===== src/rtl/fb_write_arbiter.sv =====
// Frame-buffer write-port arbiter: round-robin among three drawing requesters,
// plus a full-buffer clear sweep run after reset or on command.
module fb_write_arbiter #(
    parameter int DW             = 15,
    parameter int CW             = 12,
    parameter int FB_DEPTH       = 30000,
    parameter int CLEAR_ON_RESET = 1
) (
    input  logic          clk,
    input  logic          rstn,
    input  logic          clear_start,
    input  logic [CW-1:0] bg_color,
    input  logic          req0,
    input  logic          req1,
    input  logic          req2,
    input  logic [DW-1:0] addr0,
    input  logic [DW-1:0] addr1,
    input  logic [DW-1:0] addr2,
    input  logic [CW-1:0] data0,
    input  logic [CW-1:0] data1,
    input  logic [CW-1:0] data2,
    output logic          gnt0,
    output logic          gnt1,
    output logic          gnt2,
    output logic          we,
    output logic [DW-1:0] waddr,
    output logic [CW-1:0] wdata,
    output logic          clear_busy,
    output logic          clear_done,
    output logic          oor_flag
);

    typedef enum logic {S_IDLE = 1'b0, S_CLEAR = 1'b1} state_t;

    localparam state_t        RST_STATE = (CLEAR_ON_RESET != 0) ? S_CLEAR : S_IDLE;
    localparam logic [DW-1:0] LAST_ADDR = DW'(FB_DEPTH - 1);

    state_t        r_state, w_state_nxt;
    logic          r_arm;
    logic [DW-1:0] r_cnt;
    logic [CW-1:0] r_color;
    logic [1:0]    r_last;
    logic          r_we, r_done, r_oor;
    logic [DW-1:0] r_waddr;
    logic [CW-1:0] r_wdata;

    logic [2:0]    w_req, w_gnt;
    logic [1:0]    w_ord [3];
    logic [1:0]    w_sel;
    logic          w_xfer, w_oor;
    logic [DW-1:0] w_addr;
    logic [CW-1:0] w_data;

    assign w_req = {req2, req1, req0};

    always_comb begin
        w_state_nxt = r_state;
        case (r_state)
            S_IDLE:  if (clear_start) w_state_nxt = S_CLEAR;
            S_CLEAR: if (!r_arm && r_cnt == LAST_ADDR) w_state_nxt = S_IDLE;
            default: w_state_nxt = S_IDLE;
        endcase
    end

    // Search order starts just after the last winner.
    always_comb begin
        case (r_last)
            2'd0:    begin w_ord[0] = 2'd1; w_ord[1] = 2'd2; w_ord[2] = 2'd0; end
            2'd1:    begin w_ord[0] = 2'd2; w_ord[1] = 2'd0; w_ord[2] = 2'd1; end
            default: begin w_ord[0] = 2'd0; w_ord[1] = 2'd1; w_ord[2] = 2'd2; end
        endcase
    end

    always_comb begin
        w_gnt  = 3'b000;
        w_sel  = 2'd0;
        w_xfer = 1'b0;
        if (r_state == S_IDLE && !clear_start) begin
            for (int k = 0; k < 3; k++) begin
                if (!w_xfer && w_req[w_ord[k]]) begin
                    w_gnt[w_ord[k]] = 1'b1;
                    w_sel           = w_ord[k];
                    w_xfer          = 1'b1;
                end
            end
        end
    end

    always_comb begin
        case (w_sel)
            2'd1:    begin w_addr = addr1; w_data = data1; end
            2'd2:    begin w_addr = addr2; w_data = data2; end
            default: begin w_addr = addr0; w_data = data0; end
        endcase
    end

    assign w_oor = (w_addr > LAST_ADDR);

    always_ff @(posedge clk or negedge rstn) begin
        if (!rstn) begin
            r_state <= RST_STATE;
            r_arm   <= (CLEAR_ON_RESET != 0);
            r_cnt   <= '0;
            r_color <= '0;
            r_last  <= 2'd2;
            r_we    <= 1'b0;
            r_waddr <= '0;
            r_wdata <= '0;
            r_done  <= 1'b0;
            r_oor   <= 1'b0;
        end else begin
            r_state <= w_state_nxt;
            r_done  <= 1'b0;
            r_we    <= 1'b0;
            if (r_state == S_IDLE) begin
                if (clear_start) begin
                    r_cnt   <= '0;
                    r_color <= bg_color;
                end else if (w_xfer) begin
                    r_last <= w_sel;
                    if (w_oor) begin
                        r_oor <= 1'b1;
                    end else begin
                        r_we    <= 1'b1;
                        r_waddr <= w_addr;
                        r_wdata <= w_data;
                    end
                end
            end else if (r_arm) begin
                // Auto-clear after reset: this edge only captures the colour.
                r_arm   <= 1'b0;
                r_cnt   <= '0;
                r_color <= bg_color;
            end else begin
                r_we    <= 1'b1;
                r_waddr <= r_cnt;
                r_wdata <= r_color;
                if (r_cnt == LAST_ADDR) r_done <= 1'b1;
                else                    r_cnt  <= r_cnt + DW'(1);
            end
        end
    end

    assign gnt0       = w_gnt[0];
    assign gnt1       = w_gnt[1];
    assign gnt2       = w_gnt[2];
    assign we         = r_we;
    assign waddr      = r_waddr;
    assign wdata      = r_wdata;
    assign clear_busy = (r_state == S_CLEAR);
    assign clear_done = r_done;
    assign oor_flag   = r_oor;

endmodule


===== config.mk =====
export PLATFORM = asap7
export DESIGN_NAME = fb_write_arbiter
export DESIGN_NICKNAME = d
export VERILOG_FILES = /design/src/rtl/fb_write_arbiter.sv
export SDC_FILE = /design/constraint.sdc
export NUM_CORES = 1
export LEC_CHECK = 0
export ABC_AREA = 1
export BUFFER_PORTS_ARGS = -buffer_cell BUFx4_ASAP7_75t_R
export CORE_ASPECT_RATIO = 0.5
export CORE_UTILIZATION = 50
export CORNER = TC
export CTS_CLUSTER_SIZE = 16
export DETAILED_ROUTE_END_ITERATION = 7
export GPL_TIMING_DRIVEN = 1
export HOLD_SLACK_MARGIN = 3.0
export PLACE_DENSITY_LB_ADDON = 0.25
export REMOVE_ABC_BUFFERS = 1
export SETUP_SLACK_MARGIN = 30.0
export SYNTH_ARGS = -nofsm -noshare
export SYNTH_HDL_FRONTEND = slang
export SYNTH_SLANG_ARGS = --single-unit

===== constraint.sdc =====
# times in ps, capacitances in fF
create_clock -name clk -period 460 [get_ports clk]
set_input_delay 0 -clock clk [delete_from_list [all_inputs] [get_ports clk]]
set_output_delay 0 -clock clk [all_outputs]
set_load 2 [all_outputs]

Yosys cells after proc, flatten, opt, wreduce, memory -nomap -nowiden
Index checks and enable logic that the tools add are counted.

Add/subtract/negate cells: 1. Order comparisons: 7. Equal/unequal tests: 9. Mux-type cells: 59. Bitwise operators: 4. Reductions and logical operators: 19.

Operators with widths (number): two-way mux 15 bit (9); two-way mux 12 bit (8); case mux 15 bit (2 select lines) (1); case mux 12 bit (2 select lines) (1); two-way mux 1 bit (22); two-way mux 3 bit (6); adder 15 x 1 -> 15 bit, second input constant (1); equality test 15 bit, second input constant (1); greater-than comparator 15 bit, second input constant (1); case mux 6 bit (2 select lines) (1); < comparator 2 x 3 -> 1 bit, second input constant (3); two-way mux 2 bit (4); AND reduction 4 bit (2); logical AND 1 bit (7); binary-select mux 1 bit (select 2 bit) (3); demux 1 bit (select 2 bit) (3); greater-or-equal comparator 2 x 1 -> 1 bit, second input constant (3); bitwise OR 3 bit (2); equality test 2 x 1 -> 1 bit, second input constant (2); zero test 1 bit (4); inequality test 2 x 1 -> 1 bit, second input constant (2); inequality test 2 bit, second input constant (2); AND reduction 2 bit (2); nonzero test 2 bit (2); other kinds (6) (7).

Register bits after elaboration: 61. Output and inout bits: 34. Word-level logic and storage cells: 109.

Longest topological paths before layout
Gate-level depths: netlist of run 1.

Depth in word-level cells: 21. Depth in mapped cells: 20.

Worst setup path after synthesis of run 1
OpenSTA, ideal clock, no wires.

Path type: register to register. Start point: register r_last[0]. End point: register r_waddr[10] (netlist: waddr[10]). Arrival time: 465.6 ps. Data required time: 439.0 ps. Slack: -26.6 ps. Cell stages (with the launch flop): 17. Path buffers: 2. Period minus slack after synthesis: 486.6 ps. Path through: DFFASRHQNx1 -> INVx2 -> NAND2x1 -> OA21x2 -> NAND2x1 -> NAND3x1 -> AOI21x1 -> BUFx6f -> NOR3x1 -> NOR2x2 -> OAI21x1 -> AOI21x1 -> OAI21x1 -> AOI21x1 -> BUFx6f -> OAI21x1 -> NAND2x2.

Cells in the longest elaborated chain, start to end: 20. Elaborated cells between the ends (all ways): 34. Classes of those cells: 1 x order compare; 4 x eq/ne; 22 x mux; 7 x reduce/logical.

RTL lines: from (decl) (line 42) `logic [1:0] r_last;`; from (signal assigned) (line 120) `r_last <= w_sel;`; equality test 2 x 1 -> 1 bit / zero test 2 bit (equally long branches) (line 67) `case (r_last)`; case mux 6 bit (2 select lines) (*) (line 67); parallel branches: the longest is 18 deep, another holds binary-select mux 1 bit (select 2 bit); to (signal assigned) (line 125) `r_waddr <= w_addr;`; to (signal assigned) (line 136) `r_waddr <= r_cnt;`; to (decl) (line 44) `logic [DW-1:0] r_waddr;`.

Every way passes the cells marked *. The select of a mux whose other input is x is not followed. A chain may end at the register's enable or synchronous reset.

Final worst setup path of run 1
Start point: register r_last[0]. End point: register r_wdata[3] (netlist: wdata[3]).

Cells in the longest elaborated chain, start to end: 20. Elaborated cells between the ends (all ways): 35. Classes of those cells: 1 x order compare; 4 x eq/ne; 23 x mux; 7 x reduce/logical.

RTL lines: equality test 2 x 1 -> 1 bit / zero test 2 bit (equally long branches) (line 67); case mux 6 bit (2 select lines) (*) (line 67); parallel branches: the longest is 18 deep, another holds binary-select mux 1 bit (select 2 bit); to (signal assigned) (line 126) `r_wdata <= w_data;`; to (signal assigned) (line 137) `r_wdata <= r_color;`; to (decl) (line 45) `logic [CW-1:0] r_wdata;`.

Marks and branches as above.

==> impl_metrics.yaml, run 1 <==
run_status:
  outcome: "finished with violations"
  violations: "negative setup slack"
global_route:
  track_usage_pct: 10.9
  overflow: 0
  grt_max_degree: 59
  grt_pass1_vias: 5583
  grt_pass1_wl_um: 2620
power_and_ir_drop:
  p_leak_nw: 80.0
  p_per_area_nw_per_um2: 5680
  vdd_drop_max_v: 0.00264
  power_mw: 0.535
setup_path:
  crit_path_end_kind: "flip-flop"
  crit_type: "flip-flop to flip-flop"
  start_kind: "flip-flop"
  critPathLaunch: "r_last[0]"
  required_ps: 506
  cp.arrival_ps: 512
  r2r-start: "r_last[0]"
  critPathMaxFanout: 7
timing:
  max_freq_mhz: 2140
  hold_viol: 0
  tns_ps: -98.8
  tightest_slew_ps: 131
  slew-limit-headroom_pct: 59.2
  period_share_pct: 101
  finalCriticalPeriod_ps: 467
  setup_slack_ps: -6.81
  fin_skew_ps: 4.57
  setup_violations: 24
  rsz0062_at_grt: "yes"
  drv_slew: 0
drt:
  vias: 5755
  first_pass_iters: 4
  ant_nets: 0
  viasPerCell: 6.63
  drc_errors: 0
  drt_wl_total_um: 1630
  wl_per_cell_um: 1.87
  wl_m3_um: 807
  drt_iter0_markers: 163
  m2Wirelength_um: 557
  route.m4.wl_um: 181
cts:
  clk_pin_slew_ps: 24
  cts_buffers: 9
  root_buffer: "BUFx4"
  clock_latency_ps: 63
  cts.sinks: 61
  clockBufferDepth: 2
  cts_tree: "built"
  htree_levels: 3
die:
  ioPinCount: 133
  fp.dieArea_um2: 187
  start_util_pct: 50.8
  die_y_um: 10.2
  rows: 30
  core-area_um2: 132
  die_w_um: 18.4
synthesis:
  synth.area.top_cells: "DFFASRHQNx1, NAND2x2, AO21x1, NAND2x1, OAI21x1"
  yosysTopAreaCell: "DFFASRHQNx1"
  yosys.cell_types.count: 37
  synth.top_cell.area_share_pct: 34.4
  yosysWarningCount: 1
  synthArstFlopShare_pct: 100
  synth.most_common_cell: "INVx1"
  yosysSeqAreaShare_pct: 34.4
  syn-instance-count: 513
  synth_common_cells: "INVx1, DFFASRHQNx1, AO21x1"
  synth-seq-cells: 61
  avgSynthCellArea_um2: 0.131
  syn_area_um2: 67.1
  yosys_most_used_dff: "DFFASRHQNx1"
worst_hold_path:
  hp-class: "input pin to flip-flop"
  hp-start: "addr2[4]"
finish:
  fin_util_pct: 71.2
  fill_cells: 690
  drive_above_1_share_pct: 41.3
  area_delta_synth_final_pct: 40.2
  finalNetCount: 902
  n_antenna_cell: 0
placement:
  place_ws_ps: -11.0
  port_buffers: 132
  gp_congestion: 0.568
  dpl.hpwl_um: 1170
job:
  cap_violations: 0
## worst max-delay path, cell delays in order (launching register included)
cell and delay (ps):
DFFASRHQNx1 71, BUFx6f 29, NAND3x1 20, INVx1 15, AOI21x1 19, NOR2x1 19
AOI21x1 17, AOI21x1 27, BUFx6f 30, NOR3x1 16, NOR2x1 24, OAI21x1 20
AOI21x1 16, INVx1 15, OAI21x1 14, AOI21x1 15, BUFx6f 25, BUFx6f 27
NAND2x2 13, NAND2x2 10
## repair_timing
item,CTS,global route
gates cloned,2,0
setup endpoints to repair,28,28
setup buffers,6,1
hold buffers,72,0
hold endpoints to repair,94,0
pin swaps,6,6
## logic make-up after synthesis
kind of cell	after synthesis	share of synthesized area (%)
and+or+nand+nor	183	29.7
xor gates and xnor gates	1	0.239
buffers and inverters	114	10.5
other	1	0.0651
DFF	61	34.4
AOI/OAI and AO/OA	153	25.1
## area by class of cell
class | instances | area [um^2] | area share (%)
sequential | 61 | 23.1 | 24.6
tap | 60 | 1.75 | 1.86
timing repair buffer | 246 | 23.5 | 24.9
clock inverter | 5 | 0.685 | 0.728
clock buffer | 11 | 1.33 | 1.41
multi-input combinational | 337 | 37.1 | 39.4
inverter | 87 | 3.99 | 4.25
tie | 61 | 2.67 | 2.84
## stage by stage
| stage | hold WS (ps) | std cells | area, um^2 |
|---|---|---|---|
| floorplan | -26.7 | 546 | 66.7 |
| global placement | 32.2 | 771 | 85.4 |
| detailed placement | 32.4 | 771 | 85.4 |
| CTS | 3.12 | 867 | 94.0 |
| global route | 3.44 | 868 | 94.1 |
| finish | 1.93 | 868 | 94.1 |
## report_power, final
| part | internal, mW | leakage [nW] | switching (mW) | total [mW] |
|---|---|---|---|---|
| sequential | 0.164 | 10.3 | 0.0214 | 0.186 |
| clock | 0.0594 | 2.27 | 0.0665 | 0.126 |
| combinational | 0.117 | 67.5 | 0.106 | 0.223 |
| total | 0.340 | 80.0 | 0.194 | 0.535 |
## registers in the layout, indices dropped and copies added (netlist names), 2 cells and up
register and flops:
r_cnt 15, r_color 12, r_last 2, waddr 15, wdata 12
## cell usage in the layout (no fill, tap or decap), types with 7 or more instances in the layout
cell type,Yosys,final
DFFASRHQNx1,61,61
NAND3x1,8,7
OAI21x1,39,39
AO221x1,9,9
NOR2x1,46,46
AO32x1,9,9
AOI21x1,10,10
AOI22x1,7,7
NAND2x2,43,43
TIEHIx1,1,61
BUFx4,0,141
BUFx6f,6,9
OA21x2,11,11
AND3x1,9,8
BUFx3,2,29
BUFx2,15,71
AO21x1,56,56
INVx1,83,82
NAND2x1,54,54
AO22x1,7,7
## worst paths after layout
kind,to,slack [ps],depth (start not counted)
hold / removal,waddr[4],2,6
hold reg to reg,oor_flag,59,1
max in group asynchronous,r_cnt[12],406,5
setup / recovery,wdata[3],-7,19
min in group asynchronous,r_color[6],3,5
setup reg to reg,wdata[3],-7,19
## per-layer routing
| metal | track usage, % | part of all wire, % | vias to the layer above |
|---|---|---|---|
| M1 | - | - | 2194 |
| M2 | 23.9 | 34 | 3060 |
| M3 | 23.0 | 50 | 405 |
| M4 | 2.90 | 11 | 96 |
| M5 | 3.34 | 4.9 | 0 |
| M6 | 0 | 0 | 0 |
| M7 | 0 | 0 | - |
No activity file was read; power rests on OpenSTA's default activity.
==> inputs of run 2 (changes only) <==
- CELL_PAD_IN_SITES_DETAIL_PLACEMENT: unset -> 1
- CELL_PAD_IN_SITES_GLOBAL_PLACEMENT: unset -> 1
- CORE_UTILIZATION: 50 -> 46
- clock period: 460 -> 597 ps (I/O delays scaled with it)
==> run 2 against run 1 <==
Compared with the run above:
- the run now ends clean
- final cell count is 2.6% lower
- count of clock-buffer cells in the layout rose by 1
- flip-flop and latch count is the same
- register-to-register slack better by 87 ps
- critical path depth is 1 lower
- cell area fell by 3.5%
- global-route usage is 0.064 points higher
- critical endpoint is now wdata[10]
- hold slack improved by 3.7 ps
- highest routed layer unchanged
- via count decreased by 2.2%
- clock power fell by 22%
- sequential share of layout area increased by 0.88 points
- critical path type unchanged
==> impl_metrics.yaml, run 2 (same netlist as run 1, synthesis figures left out) <==
cts:
  htree_levels: 3
  root_buffer: "BUFx4"
  clk_pin_slew_ps: 22
  clockBufferDepth: 2
  cts.sinks: 61
  cts_buffers: 9
  cts_tree: "built"
  clock_latency_ps: 63
placement:
  place_ws_ps: 46.3
  gp_congestion: 0.547
  placed_cell_area_um2: 83.2
  port_buffers: 132
  dpl.hpwl_um: 1210
  place_inst: 752
setup_path:
  r2r-start: "r_last[1]"
  rrSetupSlack_ps: 80
  critPathLaunch: "r_last[1]"
  reg2reg_to: "wdata[10]"
  critPathMaxFanout: 22
  ff2ff_path_depth: 18
  cp.arrival_ps: 561
  crit_type: "flip-flop to flip-flop"
  start_kind: "flip-flop"
  crit_path_end_kind: "flip-flop"
  required_ps: 641
timing:
  setup_slack_ps: 80.3
  tns_ps: 0
  finalCriticalPeriod_ps: 517
  rsz0062_at_grt: "no"
  slew-limit-headroom_pct: 24.5
  period_share_pct: 86.6
  tightest_slew_ps: 242
  setup_violations: 0
  max_freq_mhz: 1940
  hold_viol: 0
  fin_hold_ws_ps: 5.63
  fin_skew_ps: 3.88
  drv_slew: 0
job:
  cap_violations: 0
power_and_ir_drop:
  power_mw: 0.410
  p_per_area_nw_per_um2: 4510
  vdd_drop_max_v: 0.00127
  p_leak_nw: 73.6
global_route:
  overflow: 0
  track_usage_pct: 11.0
  grt_pass1_vias: 5724
  grt_max_degree: 59
  grt_pass1_wl_um: 2810
finish:
  layout_common_cells: "BUFx4, INVx1, BUFx2"
  finalNetCount: 877
  layout_commonest_cell: "BUFx4"
  fin_cells: 845
  fin_area_um2: 90.8
  drive_above_1_share_pct: 39.1
  area_delta_synth_final_pct: 35.3
  n_antenna_cell: 0
  fin_util_pct: 63.8
die:
  core-area_um2: 142
  fp.dieArea_um2: 201
  die_w_um: 19.1
  rows: 31
  die_y_um: 10.5
  start_util_pct: 47.2
  ioPinCount: 133
drt:
  first_pass_iters: 4
  viasPerCell: 6.66
  drt_wl_total_um: 1740
  vias: 5630
  ant_nets: 0
  drt_iter0_markers: 106
  wl_per_cell_um: 2.05
  drc_errors: 0
worst_hold_path:
  whs_path_depth: 6
  hp-class: "input pin to flip-flop"
  min_to: "waddr[4]"
  hp-start: "addr2[4]"
run_status:
  outcome: "finished, final reports clean"
-- run 2: how the worst max path moves through the flow --
stage                      to  depth (start not counted)  slack [ps]
floorplan            waddr[3]                         14        -348
global placement     wdata[9]                         18          58
detailed placement  wdata[10]                         18          46
CTS                 wdata[10]                         18          45
global route        wdata[10]                         18          58
finish              wdata[10]                         18          80
-- run 2: layout make-up --
class                   instances  area [um^2]
flip-flops and latches         61         23.1
tie cells                      61         2.67
repair buffers                221         20.5
fillers                      1143         51.5
multi-input cells             337         36.9
clock inverters                 4        0.335
clock buffers                  12         1.50
well taps                      62         1.81
inverters                      87         3.98
-- run 2: worst max-delay path: stages, from the launching register on --
cell and delay (ps):
DFFASRHQNx1 58, BUFx3 41, INVx8 19, NAND2x2 13
NAND2x1 14, AOI21x1 15, NOR2x1 20, AOI21x1 13
AOI21x1 24, BUFx3 45, AND2x2 33, AOI221x1 12
INVx1 18, AND3x1 37, OAI21x1 21, AOI21x1 20
BUFx10 36, NAND2x1 18, NAND2x1 14
-- run 2: where the power goes --
group          switching, mW  internal [mW]  leakage [nW]
Sequential            0.0166          0.127          10.3
Clock                 0.0486         0.0497          2.31
Combinational         0.0815         0.0870          61.0
-- run 2: layer usage --
| metal | wire, um | GRT usage (%) | up-vias |
|---|---|---|---|
| M7 | 0 | 0 | - |
| M6 | 0 | 0 | 0 |
| M5 | 91 | 3.97 | 0 |
| M4 | 153 | 3.24 | 95 |
| M3 | 864 | 22.8 | 316 |
| M2 | 627 | 23.7 | 3074 |
| M1 | - | - | 2145 |
-- run 2: timing repair --
action,CTS,global route
hold buffers,72,1
hold endpoints to repair,93,1
endpoints found under the setup margin,0,18
setup buffers,0,4
